Note: the PDK is modified. The flow below ran on ASAP7 with modified .lib files, in which the cells' delays, pin capacitances and power were randomly rescaled. The results are therefore not those of the original ASAP7. The other PDK files (.lef, .gds, wire RC) are unchanged.

[config.mk]
export PLATFORM = asap7
export DESIGN_NAME = cache_mem_ctrl
export DESIGN_NICKNAME = d
export VERILOG_FILES = /design/src/rtl/cache_mem_ctrl.sv
export SDC_FILE = /design/constraint.sdc
export NUM_CORES = 2
export LEC_CHECK = 0
export BUFFER_PORTS_ARGS = -buffer_cell BUFx4_ASAP7_75t_R
export CAP_MARGIN = 20
export CORE_MARGIN = 1
export CORE_UTILIZATION = 31
export CORNER = TC
export CTS_BUF_LIST = BUFx4_ASAP7_75t_R
export DETAILED_ROUTE_END_ITERATION = 10
export GPL_ROUTABILITY_DRIVEN = 0
export PLACE_DENSITY = 0.51
export SLEW_MARGIN = 10
export SYNTH_ARGS = -nofsm -noshare
export SYNTH_HDL_FRONTEND = slang
export SYNTH_SLANG_ARGS = --single-unit
export TC_NLDM_LIB_FILES = /design/modified/asap7sc7p5t_AO_RVT_TT_nldm_211120.lib /design/modified/asap7sc7p5t_INVBUF_RVT_TT_nldm_220122.lib /design/modified/asap7sc7p5t_OA_RVT_TT_nldm_211120.lib /design/modified/asap7sc7p5t_SIMPLE_RVT_TT_nldm_211120.lib /design/modified/asap7sc7p5t_SEQ_RVT_TT_nldm_220123.lib
[constraint.sdc]
# times in ps, capacitances in fF
create_clock -name clk -period 18440 [get_ports clk]
set_input_delay 5532 -clock clk [delete_from_list [all_inputs] [get_ports clk]]
set_output_delay 5532 -clock clk [all_outputs]
set_load 1 [all_outputs]
[src/rtl/cache_mem_ctrl.sv]
// Line-oriented backing memory for a cache controller: 16 lines, fixed-latency
// refill/write-back handshake with a one-cycle completion pulse.
module cache_mem_ctrl #(
    parameter int ADDRESS_WIDTH = 8,
    parameter int DATA_WIDTH    = 32,
    parameter int BLOCK_SIZE    = 128,
    parameter int MEM_LATENCY   = 4,
    parameter int INIT_MEM      = 1
) (
    input  logic                     clk,
    input  logic                     rst_n,
    input  logic                     mem_req,
    input  logic                     mem_we,
    input  logic [ADDRESS_WIDTH-1:0] mem_addr,
    input  logic [BLOCK_SIZE-1:0]    mem_wdata,
    output logic                     mem_ready,
    output logic                     mem_valid,
    output logic [BLOCK_SIZE-1:0]    mem_rdata
);

    localparam int NUM_LINES     = 16;
    localparam int LINE_BYTES    = 16;
    localparam int BYTES_PER_WRD = DATA_WIDTH / 8;
    localparam int WORDS         = BLOCK_SIZE / DATA_WIDTH;

    typedef enum logic [1:0] {S_IDLE, S_WAIT, S_DONE} state_t;

    state_t                r_state;
    state_t                w_state_next;
    logic [3:0]            r_cnt;
    logic [3:0]            w_cnt_next;
    logic                  w_accept;
    logic                  w_finish;
    logic                  r_we;
    logic [3:0]            r_idx;
    logic [BLOCK_SIZE-1:0] r_wdata;
    logic [BLOCK_SIZE-1:0] r_rdata;
    logic [BLOCK_SIZE-1:0] r_mem  [NUM_LINES];
    logic [BLOCK_SIZE-1:0] w_init [NUM_LINES];
    logic                  w_unused_addr;

    // Only the line index mem_addr[7:4] selects storage.
    assign w_unused_addr = ^mem_addr;

    // Reset image of one line: each byte holds its own byte address.
    function automatic logic [BLOCK_SIZE-1:0] init_line(input int idx);
        logic [BLOCK_SIZE-1:0] line;
        line = '0;
        if (INIT_MEM != 0) begin
            for (int w = 0; w < WORDS; w++) begin
                for (int b = 0; b < BYTES_PER_WRD; b++) begin
                    line[(w*BYTES_PER_WRD + b)*8 +: 8] =
                        8'(idx*LINE_BYTES + w*BYTES_PER_WRD + b);
                end
            end
        end
        return line;
    endfunction

    generate
        for (genvar gi = 0; gi < NUM_LINES; gi++) begin : g_init
            assign w_init[gi] = init_line(gi);
        end
    endgenerate

    always_ff @(posedge clk or posedge rst_n) begin
        if (rst_n) begin
            r_state <= S_IDLE;
            r_cnt   <= 4'd0;
        end else begin
            r_state <= w_state_next;
            r_cnt   <= w_cnt_next;
        end
    end

    always_comb begin
        w_state_next = r_state;
        w_cnt_next   = r_cnt;
        w_accept     = 1'b0;
        w_finish     = 1'b0;
        mem_ready    = 1'b0;
        mem_valid    = 1'b0;
        case (r_state)
            S_IDLE: begin
                mem_ready = 1'b1;
                if (mem_req) begin
                    w_accept     = 1'b1;
                    w_cnt_next   = 4'(MEM_LATENCY - 1);
                    w_state_next = S_WAIT;
                end
            end
            S_WAIT: begin
                if (r_cnt == 4'd0) begin
                    w_finish     = 1'b1;
                    w_state_next = S_DONE;
                end else begin
                    w_cnt_next = r_cnt - 4'd1;
                end
            end
            S_DONE: begin
                mem_valid    = 1'b1;
                w_state_next = S_IDLE;
            end
            default: w_state_next = S_IDLE;
        endcase
    end

    // Request fields are frozen at acceptance so later input changes cannot leak in.
    always_ff @(posedge clk or posedge rst_n) begin
        if (rst_n) begin
            r_we    <= 1'b0;
            r_idx   <= 4'd0;
            r_wdata <= '0;
        end else if (w_accept) begin
            r_we    <= mem_we;
            r_idx   <= mem_addr[7:4];
            r_wdata <= mem_wdata;
        end
    end

    always_ff @(posedge clk or posedge rst_n) begin
        if (rst_n) begin
            for (int i = 0; i < NUM_LINES; i++) begin
                r_mem[i] <= w_init[i];
            end
        end else if (w_finish && r_we) begin
            r_mem[r_idx] <= r_wdata;
        end
    end

    always_ff @(posedge clk or posedge rst_n) begin
        if (rst_n) begin
            r_rdata <= '0;
        end else if (w_finish && !r_we) begin
            r_rdata <= r_mem[r_idx];
        end
    end

    assign mem_rdata = r_rdata;

endmodule

[asap7_excerpts/config.mk]
# From asap7/config.mk (excerpt)
# The design's config.mk overrides what is set with ?=.
export DONT_USE_CELLS          = *x1p*_ASAP7* *xp*_ASAP7*
export DONT_USE_CELLS          += SDF* ICG*
export IO_PLACER_H             ?= M4
export IO_PLACER_V             ?= M5
export PLACE_DENSITY ?= 0.60
export MIN_ROUTING_LAYER       ?= M2
export MIN_CLK_ROUTING_LAYER   ?= M4
export MAX_ROUTING_LAYER       ?= M7
[asap7_excerpts/tech.lef]
# From asap7/lef/asap7_tech_1x_201209.lef (excerpt)
LAYER M2
  TYPE ROUTING ;
  DIRECTION HORIZONTAL ;
  WIDTH 0.018 ;
  PITCH 0.045 0.036 ;
END M2
LAYER M3
  TYPE ROUTING ;
  DIRECTION VERTICAL ;
  PITCH 0.036 ;
  WIDTH 0.018 ;
END M3
LAYER M4
  TYPE ROUTING ;
  DIRECTION HORIZONTAL ;
  PITCH 0.048 ;
  WIDTH 0.024 ;
END M4
LAYER M5
  TYPE ROUTING ;
  DIRECTION VERTICAL ;
  PITCH 0.048 ;
  WIDTH 0.024 ;
END M5
LAYER M6
  TYPE ROUTING ;
  DIRECTION HORIZONTAL ;
  PITCH 0.064 ;
  WIDTH 0.032 ;
END M6
LAYER M7
  TYPE ROUTING ;
  DIRECTION VERTICAL ;
  PITCH 0.064 ;
  WIDTH 0.032 ;
  TYPE ROUTING ;
  DIRECTION VERTICAL ;
END M7
# From asap7/lef/asap7sc7p5t_28_R_1x_220121a.lef (excerpt)
SITE asap7sc7p5t
  CLASS CORE ;
  SIZE 0.054 BY 0.270 ;
END asap7sc7p5t
[asap7_excerpts/setRC.tcl]
# From asap7/setRC.tcl (excerpt)
# Resistance in kohm and capacitance in fF, per um of wire. Final timing uses extracted values instead.
set_layer_rc -layer M2 -resistance 4.62311E-02 -capacitance 1.84542E-01
set_layer_rc -layer M3 -resistance 3.63251E-02 -capacitance 1.53955E-01
set_layer_rc -layer M4 -resistance 2.03083E-02 -capacitance 1.89434E-01
set_layer_rc -layer M5 -resistance 1.93005E-02 -capacitance 1.71593E-01
set_layer_rc -layer M6 -resistance 1.18619E-02 -capacitance 1.76146E-01
set_layer_rc -layer M7 -resistance 1.25311E-02 -capacitance 1.47030E-01
set_wire_rc -signal -resistance 3.23151E-02 -capacitance 1.73323E-01
set_wire_rc -clock -resistance 5.13971E-02 -capacitance 1.44549E-01
[asap7_excerpts/modified/cells.lib]
/* Modified .lib (not the original ASAP7 values) */
/* An excerpt, not the whole library; the values are the modified ones that the flow read. It holds,
   for a selection of cell families, the type with the most instances after synthesis. It also
   covers part of the worst setup path after synthesis. Delay tables are given for some arcs of that
   path, cut to the rows and columns near its slews and loads. The other tables are samples, cut to
   their first index points. Units and nominal conditions, the same in each file, are given once.
   Other cells, attributes and tables are omitted. */
/* /design/modified/asap7sc7p5t_AO_RVT_TT_nldm_211120.lib (modified) */
library (asap7sc7p5t_AO_RVT_TT_nldm_211120) {
  delay_model : table_lookup;
  capacitive_load_unit (1,ff);
  leakage_power_unit : "1pW";
  time_unit : "1ps";
  voltage_unit : "1V";
  input_threshold_pct_fall : 50;
  input_threshold_pct_rise : 50;
  nom_voltage : 0.7;
  output_threshold_pct_fall : 50;
  output_threshold_pct_rise : 50;
  slew_lower_threshold_pct_fall : 10;
  slew_lower_threshold_pct_rise : 10;
  slew_upper_threshold_pct_fall : 90;
  slew_upper_threshold_pct_rise : 90;
  lu_table_template (delay_template_7x7_x1) {
    variable_1 : input_net_transition;
    variable_2 : total_output_net_capacitance;
  }
  power_lut_template (power_template_7x7_x1) {
    variable_1 : input_transition_time;
    variable_2 : total_output_net_capacitance;
  }
  cell (AOI21x1_ASAP7_75t_R) {
    area : 0.11664;
    leakage_power () {
      value : 168.855;
    }
    pin (Y) {
      direction : output;
      function : "(!A1 * !B) + (!A2 * !B)";
      timing () {
        related_pin : "A1";
        timing_sense : negative_unate;
        timing_type : combinational;
        cell_rise (delay_template_7x7_x1) {
          index_1 ("5, 10");
          index_2 ("0.36, 0.72, 1.44");
          values ( \
            "12.4182, 14.7406, 19.203", \
            "14.3137, 16.6141, 21.1032" \
          );
        }
      }
      internal_power () {
        related_pin : "B";
        when : "(!A1 * !A2)";
        rise_power (power_template_7x7_x1) {
          index_1 ("5, 10");
          index_2 ("0.36, 0.72");
          values ( \
            "0.233364, 0.236996", \
            "0.228079, 0.232595" \
          );
        }
      }
    }
    pin (A1) {
      direction : input;
      capacitance : 1.25715;
    }
    pin (A2) {
      direction : input;
      capacitance : 1.08852;
    }
    pin (B) {
      direction : input;
      capacitance : 1.28184;
    }
  }
}
/* /design/modified/asap7sc7p5t_INVBUF_RVT_TT_nldm_220122.lib (modified) */
library (asap7sc7p5t_INVBUF_RVT_TT_nldm_211120) {
  lu_table_template (delay_template_7x7_x1) {
    variable_1 : input_net_transition;
    variable_2 : total_output_net_capacitance;
  }
  cell (BUFx2_ASAP7_75t_R) {
    area : 0.0729;
    leakage_power () {
      value : 238.745;
    }
    pin (Y) {
      direction : output;
      function : "A";
      timing () {
        related_pin : "A";
        timing_sense : positive_unate;
        timing_type : combinational;
        cell_rise (delay_template_7x7_x1) {
          index_1 ("20, 40, 80");
          index_2 ("5.76, 11.52");
          values ( \
            "56.1325, 76.611", \
            "66.0788, 86.6449", \
            "79.4147, 100.091" \
          );
        }
      }
    }
    pin (A) {
      direction : input;
      capacitance : 0.705248;
    }
  }
  cell (INVx1_ASAP7_75t_R) {
    area : 0.04374;
    leakage_power () {
      value : 93.6206;
    }
    pin (Y) {
      direction : output;
      function : "!A";
      timing () {
        related_pin : "A";
        timing_sense : negative_unate;
        timing_type : combinational;
        cell_rise (delay_template_7x7_x1) {
          index_1 ("5, 10");
          index_2 ("0.72, 1.44, 2.88");
          values ( \
            "7.18344, 10.2349, 16.1985", \
            "9.04733, 12.0805, 18.0054" \
          );
        }
      }
    }
    pin (A) {
      direction : input;
      capacitance : 0.570334;
    }
  }
}
/* /design/modified/asap7sc7p5t_OA_RVT_TT_nldm_211120.lib (modified) */
library (asap7sc7p5t_OA_RVT_TT_nldm_211120) {
  lu_table_template (delay_template_7x7_x1) {
    variable_1 : input_net_transition;
    variable_2 : total_output_net_capacitance;
  }
  cell (OA21x2_ASAP7_75t_R) {
    area : 0.10206;
    leakage_power () {
      value : 499.68;
    }
    pin (Y) {
      direction : output;
      function : "(A1 * B) + (A2 * B)";
      timing () {
        related_pin : "A2";
        timing_sense : positive_unate;
        timing_type : combinational;
        cell_rise (delay_template_7x7_x1) {
          index_1 ("20, 40, 80");
          index_2 ("1.44, 2.88, 5.76");
          values ( \
            "29.3454, 33.683, 41.117", \
            "35.6357, 40.0328, 47.522", \
            "43.9006, 48.3312, 55.8806" \
          );
        }
      }
    }
    pin (A1) {
      direction : input;
      capacitance : 0.660074;
    }
    pin (A2) {
      direction : input;
      capacitance : 0.69602;
    }
    pin (B) {
      direction : input;
      capacitance : 0.681458;
    }
  }
}
/* /design/modified/asap7sc7p5t_SIMPLE_RVT_TT_nldm_211120.lib (modified) */
library (asap7sc7p5t_SIMPLE_RVT_TT_nldm_211120) {
  lu_table_template (delay_template_7x7_x1) {
    variable_1 : input_net_transition;
    variable_2 : total_output_net_capacitance;
  }
  power_lut_template (power_template_7x7_x1) {
    variable_1 : input_transition_time;
    variable_2 : total_output_net_capacitance;
  }
  cell (AND2x2_ASAP7_75t_R) {
    area : 0.08748;
    leakage_power () {
      value : 320.542;
    }
    pin (Y) {
      direction : output;
      function : "(A * B)";
      timing () {
        related_pin : "A";
        timing_sense : positive_unate;
        timing_type : combinational;
        cell_rise (delay_template_7x7_x1) {
          index_1 ("5, 10, 20");
          index_2 ("1.44, 2.88, 5.76");
          values ( \
            "24.1346, 28.585, 36.3171", \
            "25.639, 30.076, 37.8379", \
            "28.5062, 32.9356, 40.6777" \
          );
        }
      }
    }
    pin (A) {
      direction : input;
      capacitance : 0.531659;
    }
    pin (B) {
      direction : input;
      capacitance : 0.578954;
    }
  }
  cell (NAND2x1_ASAP7_75t_R) {
    area : 0.08748;
    leakage_power () {
      value : 141.415;
    }
    pin (Y) {
      direction : output;
      function : "(!A) + (!B)";
      timing () {
        related_pin : "A";
        timing_sense : negative_unate;
        timing_type : combinational;
        cell_rise (delay_template_7x7_x1) {
          index_1 ("5, 10");
          index_2 ("0.72, 1.44");
          values ( \
            "17.6411, 22.6802", \
            "20.5572, 25.7618" \
          );
        }
      }
      internal_power () {
        related_pin : "B";
        rise_power (power_template_7x7_x1) {
          index_1 ("5, 10, 20");
          index_2 ("0.72, 1.44, 2.88");
          values ( \
            "0.174506, 0.181447, 0.18707", \
            "0.16764, 0.173079, 0.17937", \
            "0.160849, 0.164987, 0.171256" \
          );
        }
      }
    }
    pin (A) {
      direction : input;
      capacitance : 1.13871;
    }
    pin (B) {
      direction : input;
      capacitance : 1.13888;
    }
  }
  cell (NOR2x1_ASAP7_75t_R) {
    area : 0.08748;
    leakage_power () {
      value : 200.233;
    }
    pin (Y) {
      direction : output;
      function : "(!A * !B)";
      timing () {
        related_pin : "A";
        timing_sense : negative_unate;
        timing_type : combinational;
        cell_rise (delay_template_7x7_x1) {
          index_1 ("5, 10, 20");
          index_2 ("0.72, 1.44");
          values ( \
            "17.3778, 22.6311", \
            "20.1931, 25.4879", \
            "24.6631, 30.5548" \
          );
        }
      }
    }
    pin (A) {
      direction : input;
      capacitance : 1.30177;
    }
    pin (B) {
      direction : input;
      capacitance : 1.32233;
    }
  }
  cell (OR4x1_ASAP7_75t_R) {
    area : 0.10206;
    leakage_power () {
      value : 190.978;
    }
    pin (Y) {
      direction : output;
      function : "(A) + (B) + (C) + (D)";
      timing () {
        related_pin : "A";
        timing_sense : positive_unate;
        timing_type : combinational;
        cell_rise (delay_template_7x7_x1) {
          index_1 ("5, 10, 20");
          index_2 ("0.72, 1.44, 2.88");
          values ( \
            "18.4902, 22.6902, 30.6677", \
            "20.8122, 24.9924, 32.9773", \
            "24.8056, 28.9882, 36.9836" \
          );
        }
      }
    }
    pin (A) {
      direction : input;
      capacitance : 0.548481;
    }
    pin (B) {
      direction : input;
      capacitance : 0.507707;
    }
    pin (C) {
      direction : input;
      capacitance : 0.503955;
    }
    pin (D) {
      direction : input;
      capacitance : 0.521853;
    }
  }
  cell (TIEHIx1_ASAP7_75t_R) {
    area : 0.04374;
    leakage_power () {
      value : 1.25387;
    }
    pin (H) {
      direction : output;
      function : "1";
    }
  }
  cell (XOR2x2_ASAP7_75t_R) {
    area : 0.16038;
    leakage_power () {
      value : 370.907;
    }
    pin (Y) {
      direction : output;
      function : "(A * !B) + (!A * B)";
      timing () {
        related_pin : "A";
        timing_sense : positive_unate;
        timing_type : combinational;
        when : "!B";
        cell_rise (delay_template_7x7_x1) {
          index_1 ("5, 10");
          index_2 ("1.44, 2.88, 5.76");
          values ( \
            "27.9968, 32.7449, 40.8824", \
            "29.4629, 34.2077, 42.3451" \
          );
        }
      }
    }
    pin (A) {
      direction : input;
      capacitance : 0.966879;
    }
    pin (B) {
      direction : input;
      capacitance : 1.02063;
    }
  }
}
/* /design/modified/asap7sc7p5t_SEQ_RVT_TT_nldm_220123.lib (modified) */
library (asap7sc7p5t_SEQ_RVT_TT_nldm_220123) {
  lu_table_template (delay_template_7x7) {
    variable_1 : input_net_transition;
    variable_2 : total_output_net_capacitance;
  }
  power_lut_template (passive_power_template_7x1) {
    variable_1 : input_transition_time;
  }
  cell (DFFASRHQNx1_ASAP7_75t_R) {
    area : 0.37908;
    leakage_power () {
      value : 637.707;
    }
    pin (QN) {
      direction : output;
      function : "IQN";
      timing () {
        related_pin : "CLK";
        timing_sense : non_unate;
        timing_type : rising_edge;
        cell_rise (delay_template_7x7) {
          index_1 ("5, 10");
          index_2 ("0.72, 1.44");
          values ( \
            "67.1847, 73.9791", \
            "69.444, 76.2362" \
          );
        }
      }
    }
    pin (CLK) {
      direction : input;
      capacitance : 0.513818;
      internal_power () {
        when : "(!D * !RESETN * !SETN * !QN)";
        rise_power (passive_power_template_7x1) {
          index_1 ("5, 10, 20");
          values ( \
            "0.299056, 0.295801, 0.290335" \
          );
        }
      }
    }
    pin (D) {
      direction : input;
      capacitance : 0.623464;
    }
    pin (RESETN) {
      direction : input;
      capacitance : 0.821167;
    }
    pin (SETN) {
      direction : input;
      capacitance : 1.19819;
    }
    ff (IQN,IQNN) {
      clear : "!SETN";
      clocked_on : "CLK";
      next_state : "!D";
      preset : "!RESETN";
    }
  }
}
# results with the modified .lib
The excerpt's cells in the synthesized netlist
{"cell": "DFFASRHQNx1", "n": 2315, "area_um2": 877.570}
{"cell": "NAND2x1", "n": 2172, "area_um2": 190.007}
{"cell": "OA21x2", "n": 1176, "area_um2": 120.023}
{"cell": "INVx1", "n": 1152, "area_um2": 50.388}
{"cell": "AND2x2", "n": 1042, "area_um2": 91.154}
{"cell": "AOI21x1", "n": 1030, "area_um2": 120.139}
{"cell": "BUFx2", "n": 805, "area_um2": 58.684}
{"cell": "OR4x1", "n": 208, "area_um2": 21.228}
{"cell": "NOR2x1", "n": 3, "area_um2": 0.262}
{"cell": "XOR2x2", "n": 1, "area_um2": 0.160}
{"cell": "TIEHIx1", "n": 1, "area_um2": 0.044}
{"cell": "other types (23)", "n": 1586, "area_um2": 196.145}
{"cell": "total", "n": 11491, "area_um2": 1725.805}

Cell delays on the worst setup path before layout
Ideal clock, no wire load.
{"block": "synth_path_start", "path_type": "input to register", "input_arrival_ps": 5532.0}
{"cell": "NAND2x1", "pins": "A->Y", "edge_in_out": "fall->rise", "input_transition_ps": 0.0, "fanout": 2, "output_load_fF": 1.41, "arc_delay_ps": 19.4, "t_out_ps": 5551.4}
{"cell": "BUFx2", "pins": "A->Y", "edge_in_out": "rise->rise", "input_transition_ps": 32.1, "fanout": 10, "output_load_fF": 7.05, "arc_delay_ps": 66.8, "t_out_ps": 5618.2}
{"cell": "BUFx2", "pins": "A->Y", "edge_in_out": "rise->rise", "input_transition_ps": 61.9, "fanout": 10, "output_load_fF": 7.89, "arc_delay_ps": 81.0, "t_out_ps": 5699.2}
{"cell": "BUFx2", "pins": "A->Y", "edge_in_out": "rise->rise", "input_transition_ps": 69.4, "fanout": 10, "output_load_fF": 6.95, "arc_delay_ps": 80.2, "t_out_ps": 5779.3}
{"cell": "OA21x2", "pins": "A2->Y", "edge_in_out": "rise->rise", "input_transition_ps": 62.7, "fanout": 1, "output_load_fF": 0.62, "arc_delay_ps": 37.8, "t_out_ps": 5817.2}
{"block": "synth_path_end", "arrival_time_ps": 5817.2, "required_time_ps": 18412.5, "path_slack_ps": 12595.4}

# results with the modified .lib
==> results by group <==
Worst setup path
  • Crit start category: input port
  • Critical setup path kind: in2async
  • Reg-to-reg setup timing slack: 17,285 ps
  • Most frequent CP cell: BUFx3
  • Reg-to-reg startpoint: r_idx[1]
  • Crit-path max FO: 55
  • Worst path cell trace: BUFx4 -> INVx8 -> BUFx3 -> BUFx6f -> BUFx3 -> BUFx3 -> BUFx3
  • Slowest-stage cell, CP: BUFx3
  • Worst EP required: 18,746 ps
  • Slowest stage delay, CP: 169 ps
  • Worst Path Arrival: 6518 ps
  • CP endpoint kind: asynchronous set/reset pin
  • CP startpoint: rst_n

Routing
  • Max layer used: M5
  • WL M4: 3.871 mm
  • Final ANT Viol Nets: 0
  • Vias/cell: 7.999
  • Wire length on M3: 22.65 mm
  • WL M2: 20.11 mm
  • Average wire per standard cell: 3.199 µm
  • Final WL: 47.52 mm
  • Vias after detailed routing: 118,800
  • Iteration-0 DRC Markers: 2,913
  • Pre-Repair DR Iteration Count: 5
  • Residual DRC count: 0

Clock tree
  • Clk buf depth: 4
  • Worst-Skew Late Latency: 355 ps
  • Post-CTS setup buffer count: 0
  • Hold-fix buffers at CTS: 0
  • CTS resizes: 0
  • TritonCTS clock tree: built
  • CTS Sinks: 2,315
  • Root Driver: BUFx4
  • Max H-tree Level: 5
  • Clock transition at the registers of the reported paths: 38 ps
  • Num CTS Buffers: 370

Logic synthesis
  • Fraction of the mapped netlist area in simple logic gates: 0.1789
  • Synth area leaders: DFFASRHQNx1, NAND2x1, AOI21x1
  • Yosys warnings: 1
  • Yosys reg bits: 2,315
  • Post-synthesis xor/xnor area fraction: 0.00009293
  • Largest family of logic cells by synthesized area: compound AO/OA/AOI/OAI gates
  • Post-synth ARST share: 1.000
  • Post-synth top area share: 0.5085
  • Synthesized instance count: 11,490
  • Yosys cell types: 34
  • Synth Flop Type: DFFASRHQNx1
  • Post-Syn Area: 1726 µm²
  • Seq/Total Area, Yosys: 0.5085
  • Top cell type by total area after synthesis: DFFASRHQNx1
  • Avg Cell Area, Syn: 0.1502 µm²
  • Complex-gate fraction of the synthesized area: 0.2245
  • Post-synthesis adder-cell area fraction: 0

Floorplan
  • I/O Pins: 270
  • Width of the die: 76.61 µm
  • Initial core utilization: 0.3105
  • Die Ht: 76.61 µm
  • Die ar.: 5870 µm²
  • Core Rows: 276
  • Area of the core: 5557 µm²

Finish
  • Synthesis-to-finish area growth: 8.810%
  • Share of cells above drive strength 1: 0.3270
  • Layout fillers: 26,690
  • Multi-input gate area: 696.5 µm²
  • Diodes inserted: 0
  • Final #Nets: 13,900
  • Final std cells w/o fill: 14,850
  • Storage element area: 877.6 µm²

Power and ir drop
  • Pleak: 2.866 µW
  • Pwr dens: 377.8 nW/µm²
  • Maximum VDD drop: 0.0001619 V

STA
  • Crit share post-route: 0.3368
  • Fin Clk Skew: 31.48 ps
  • Final setup fails: 0
  • Final hold violations: 0
  • Fmax: 0.1610 GHz
  • Max Slew Vio Count: 0
  • Setup TNS: 0 ps
  • Tmin final: 6212 ps
  • Slew HR: 0.08125
  • Worst-Margin Slew: 294.0 ps
  • Unrepaired setup endpoints after global routing: no

Global routing
  • First-pass GRT wire length: 67.27 mm
  • Pin count of the biggest net entering global routing: 67
  • Total grt overflow: 0
  • Number of global-route vias before repair: 100,300
  • Total global routing track utilization: 0.09411

Run
  • Max-cap violation count: 0

Place
  • Placed Cells: 14,220
  • Port Buffer Count: 265
  • Post-DP HPWL: 27.64 mm

Status
  • Status: completed

Min path
  • Hold Path Origin: mem_rdata[89]
  • Hold Crit Class: reg2reg
-- critical path, delay by kind of cell --
kind | cells | cell delay [ps]
buf+inv | 7 | 859
-- cell usage in the layout (no fill, tap or decap), types with 5 or more instances in the layout --
cell | synthesis | final
AND2x2 | 1042 | 1042
AND3x1 | 20 | 20
AO21x1 | 29 | 29
AOI21x1 | 1030 | 1030
BUFx3 | 144 | 297
BUFx4 | 0 | 637
BUFx6f | 39 | 140
DFFASRHQNx1 | 2315 | 2315
INVx1 | 1152 | 1320
INVx2 | 2 | 64
INVx3 | 1 | 12
INVx4 | 0 | 5
INVx5 | 1 | 9
NAND2x1 | 2172 | 2171
OA211x2 | 1018 | 1018
OA21x2 | 1176 | 1176
OA222x2 | 104 | 104
OA33x2 | 48 | 48
OR2x2 | 8 | 8
OR3x1 | 20 | 20
OR4x1 | 208 | 208
TIEHIx1 | 1 | 2315
-- final timing paths --
path                                      end  cells after the start
worst max-delay path               r_mem[871]                      7
max in group clk                    mem_valid                      2
worst max register to register  mem_rdata[63]                      9
worst min-delay path            mem_rdata[89]                      1
worst min register to register  mem_rdata[89]                      1
min in group asynchronous         r_mem[1172]                      2
-- layout make-up --
type | count | area share
clock inverter | 265 | 0.008370
tap | 830 | 0.01289
inverter | 1156 | 0.02711
multi-input combinational | 6897 | 0.3709
sequential | 2315 | 0.4673
tie | 2315 | 0.05392
timing repair buffer | 703 | 0.03925
clock buffer | 372 | 0.02022
-- stage by stage --
stage	power, µW	utilization	hold WS, ps	instance area (µm²)	setup slack, ps
floorplan	574.6	-	78.33	1827	6378
global placement	606.4	0.3282	81.45	1824	11903
detailed placement	606.9	0.3282	82.35	1824	11908
CTS	712.4	0.3379	80.73	1878	12231
global route	736.1	0.3379	84.47	1878	12216
finish	709.5	0.3379	81.16	1878	12229
-- registers in the layout, summed over array words and instances (netlist names) --
name	cells
r_we	1
r_cnt	4
r_idx	4
mem_rdata	128
r_state	2
r_mem	2048
r_wdata	128
-- power by group --
group	internal, µW	switching (µW)	total, µW
clock	45.6	62.2	108
combinational	167	175	344
sequential	227	29.1	257
-- per-layer routing --
layer / GRT usage / vias to the layer above
M7: 0 / -
M1: - / 40030
M2: 0.2428 / 71950
M3: 0.1876 / 6118
M6: 0 / 0
M5: 0.01221 / 0
M4: 0.01798 / 704
-- logic make-up after synthesis --
family | Yosys count
and+or+nand+nor | 3485
other | 1
DFF | 2315
AOI/OAI and AO/OA | 3411
buffers and inverters | 2278
xor gates and xnor gates | 1
-- synthesized netlist by cell type (2+ instances only) --
library cell / instances
OA33x2: 48
OR3x1: 20
AND3x4: 4
AND2x2: 1042
AO21x1: 29
OR4x1: 208
DFFASRHQNx1: 2315
BUFx2: 805
AOI22x1: 3
NAND2x1: 2172
INVx2: 2
AND3x1: 20
OR2x2: 8
BUFx6f: 39
BUFx12f: 58
OA222x2: 104
AND2x4: 2
OAI21x1: 2
INVx1: 1152
AOI21x1: 1030
OR3x2: 3
OA21x2: 1176
BUFx3: 144
NOR2x1: 3
BUFx4f: 76
OA211x2: 1018
Power figures use the tool's default switching activity.
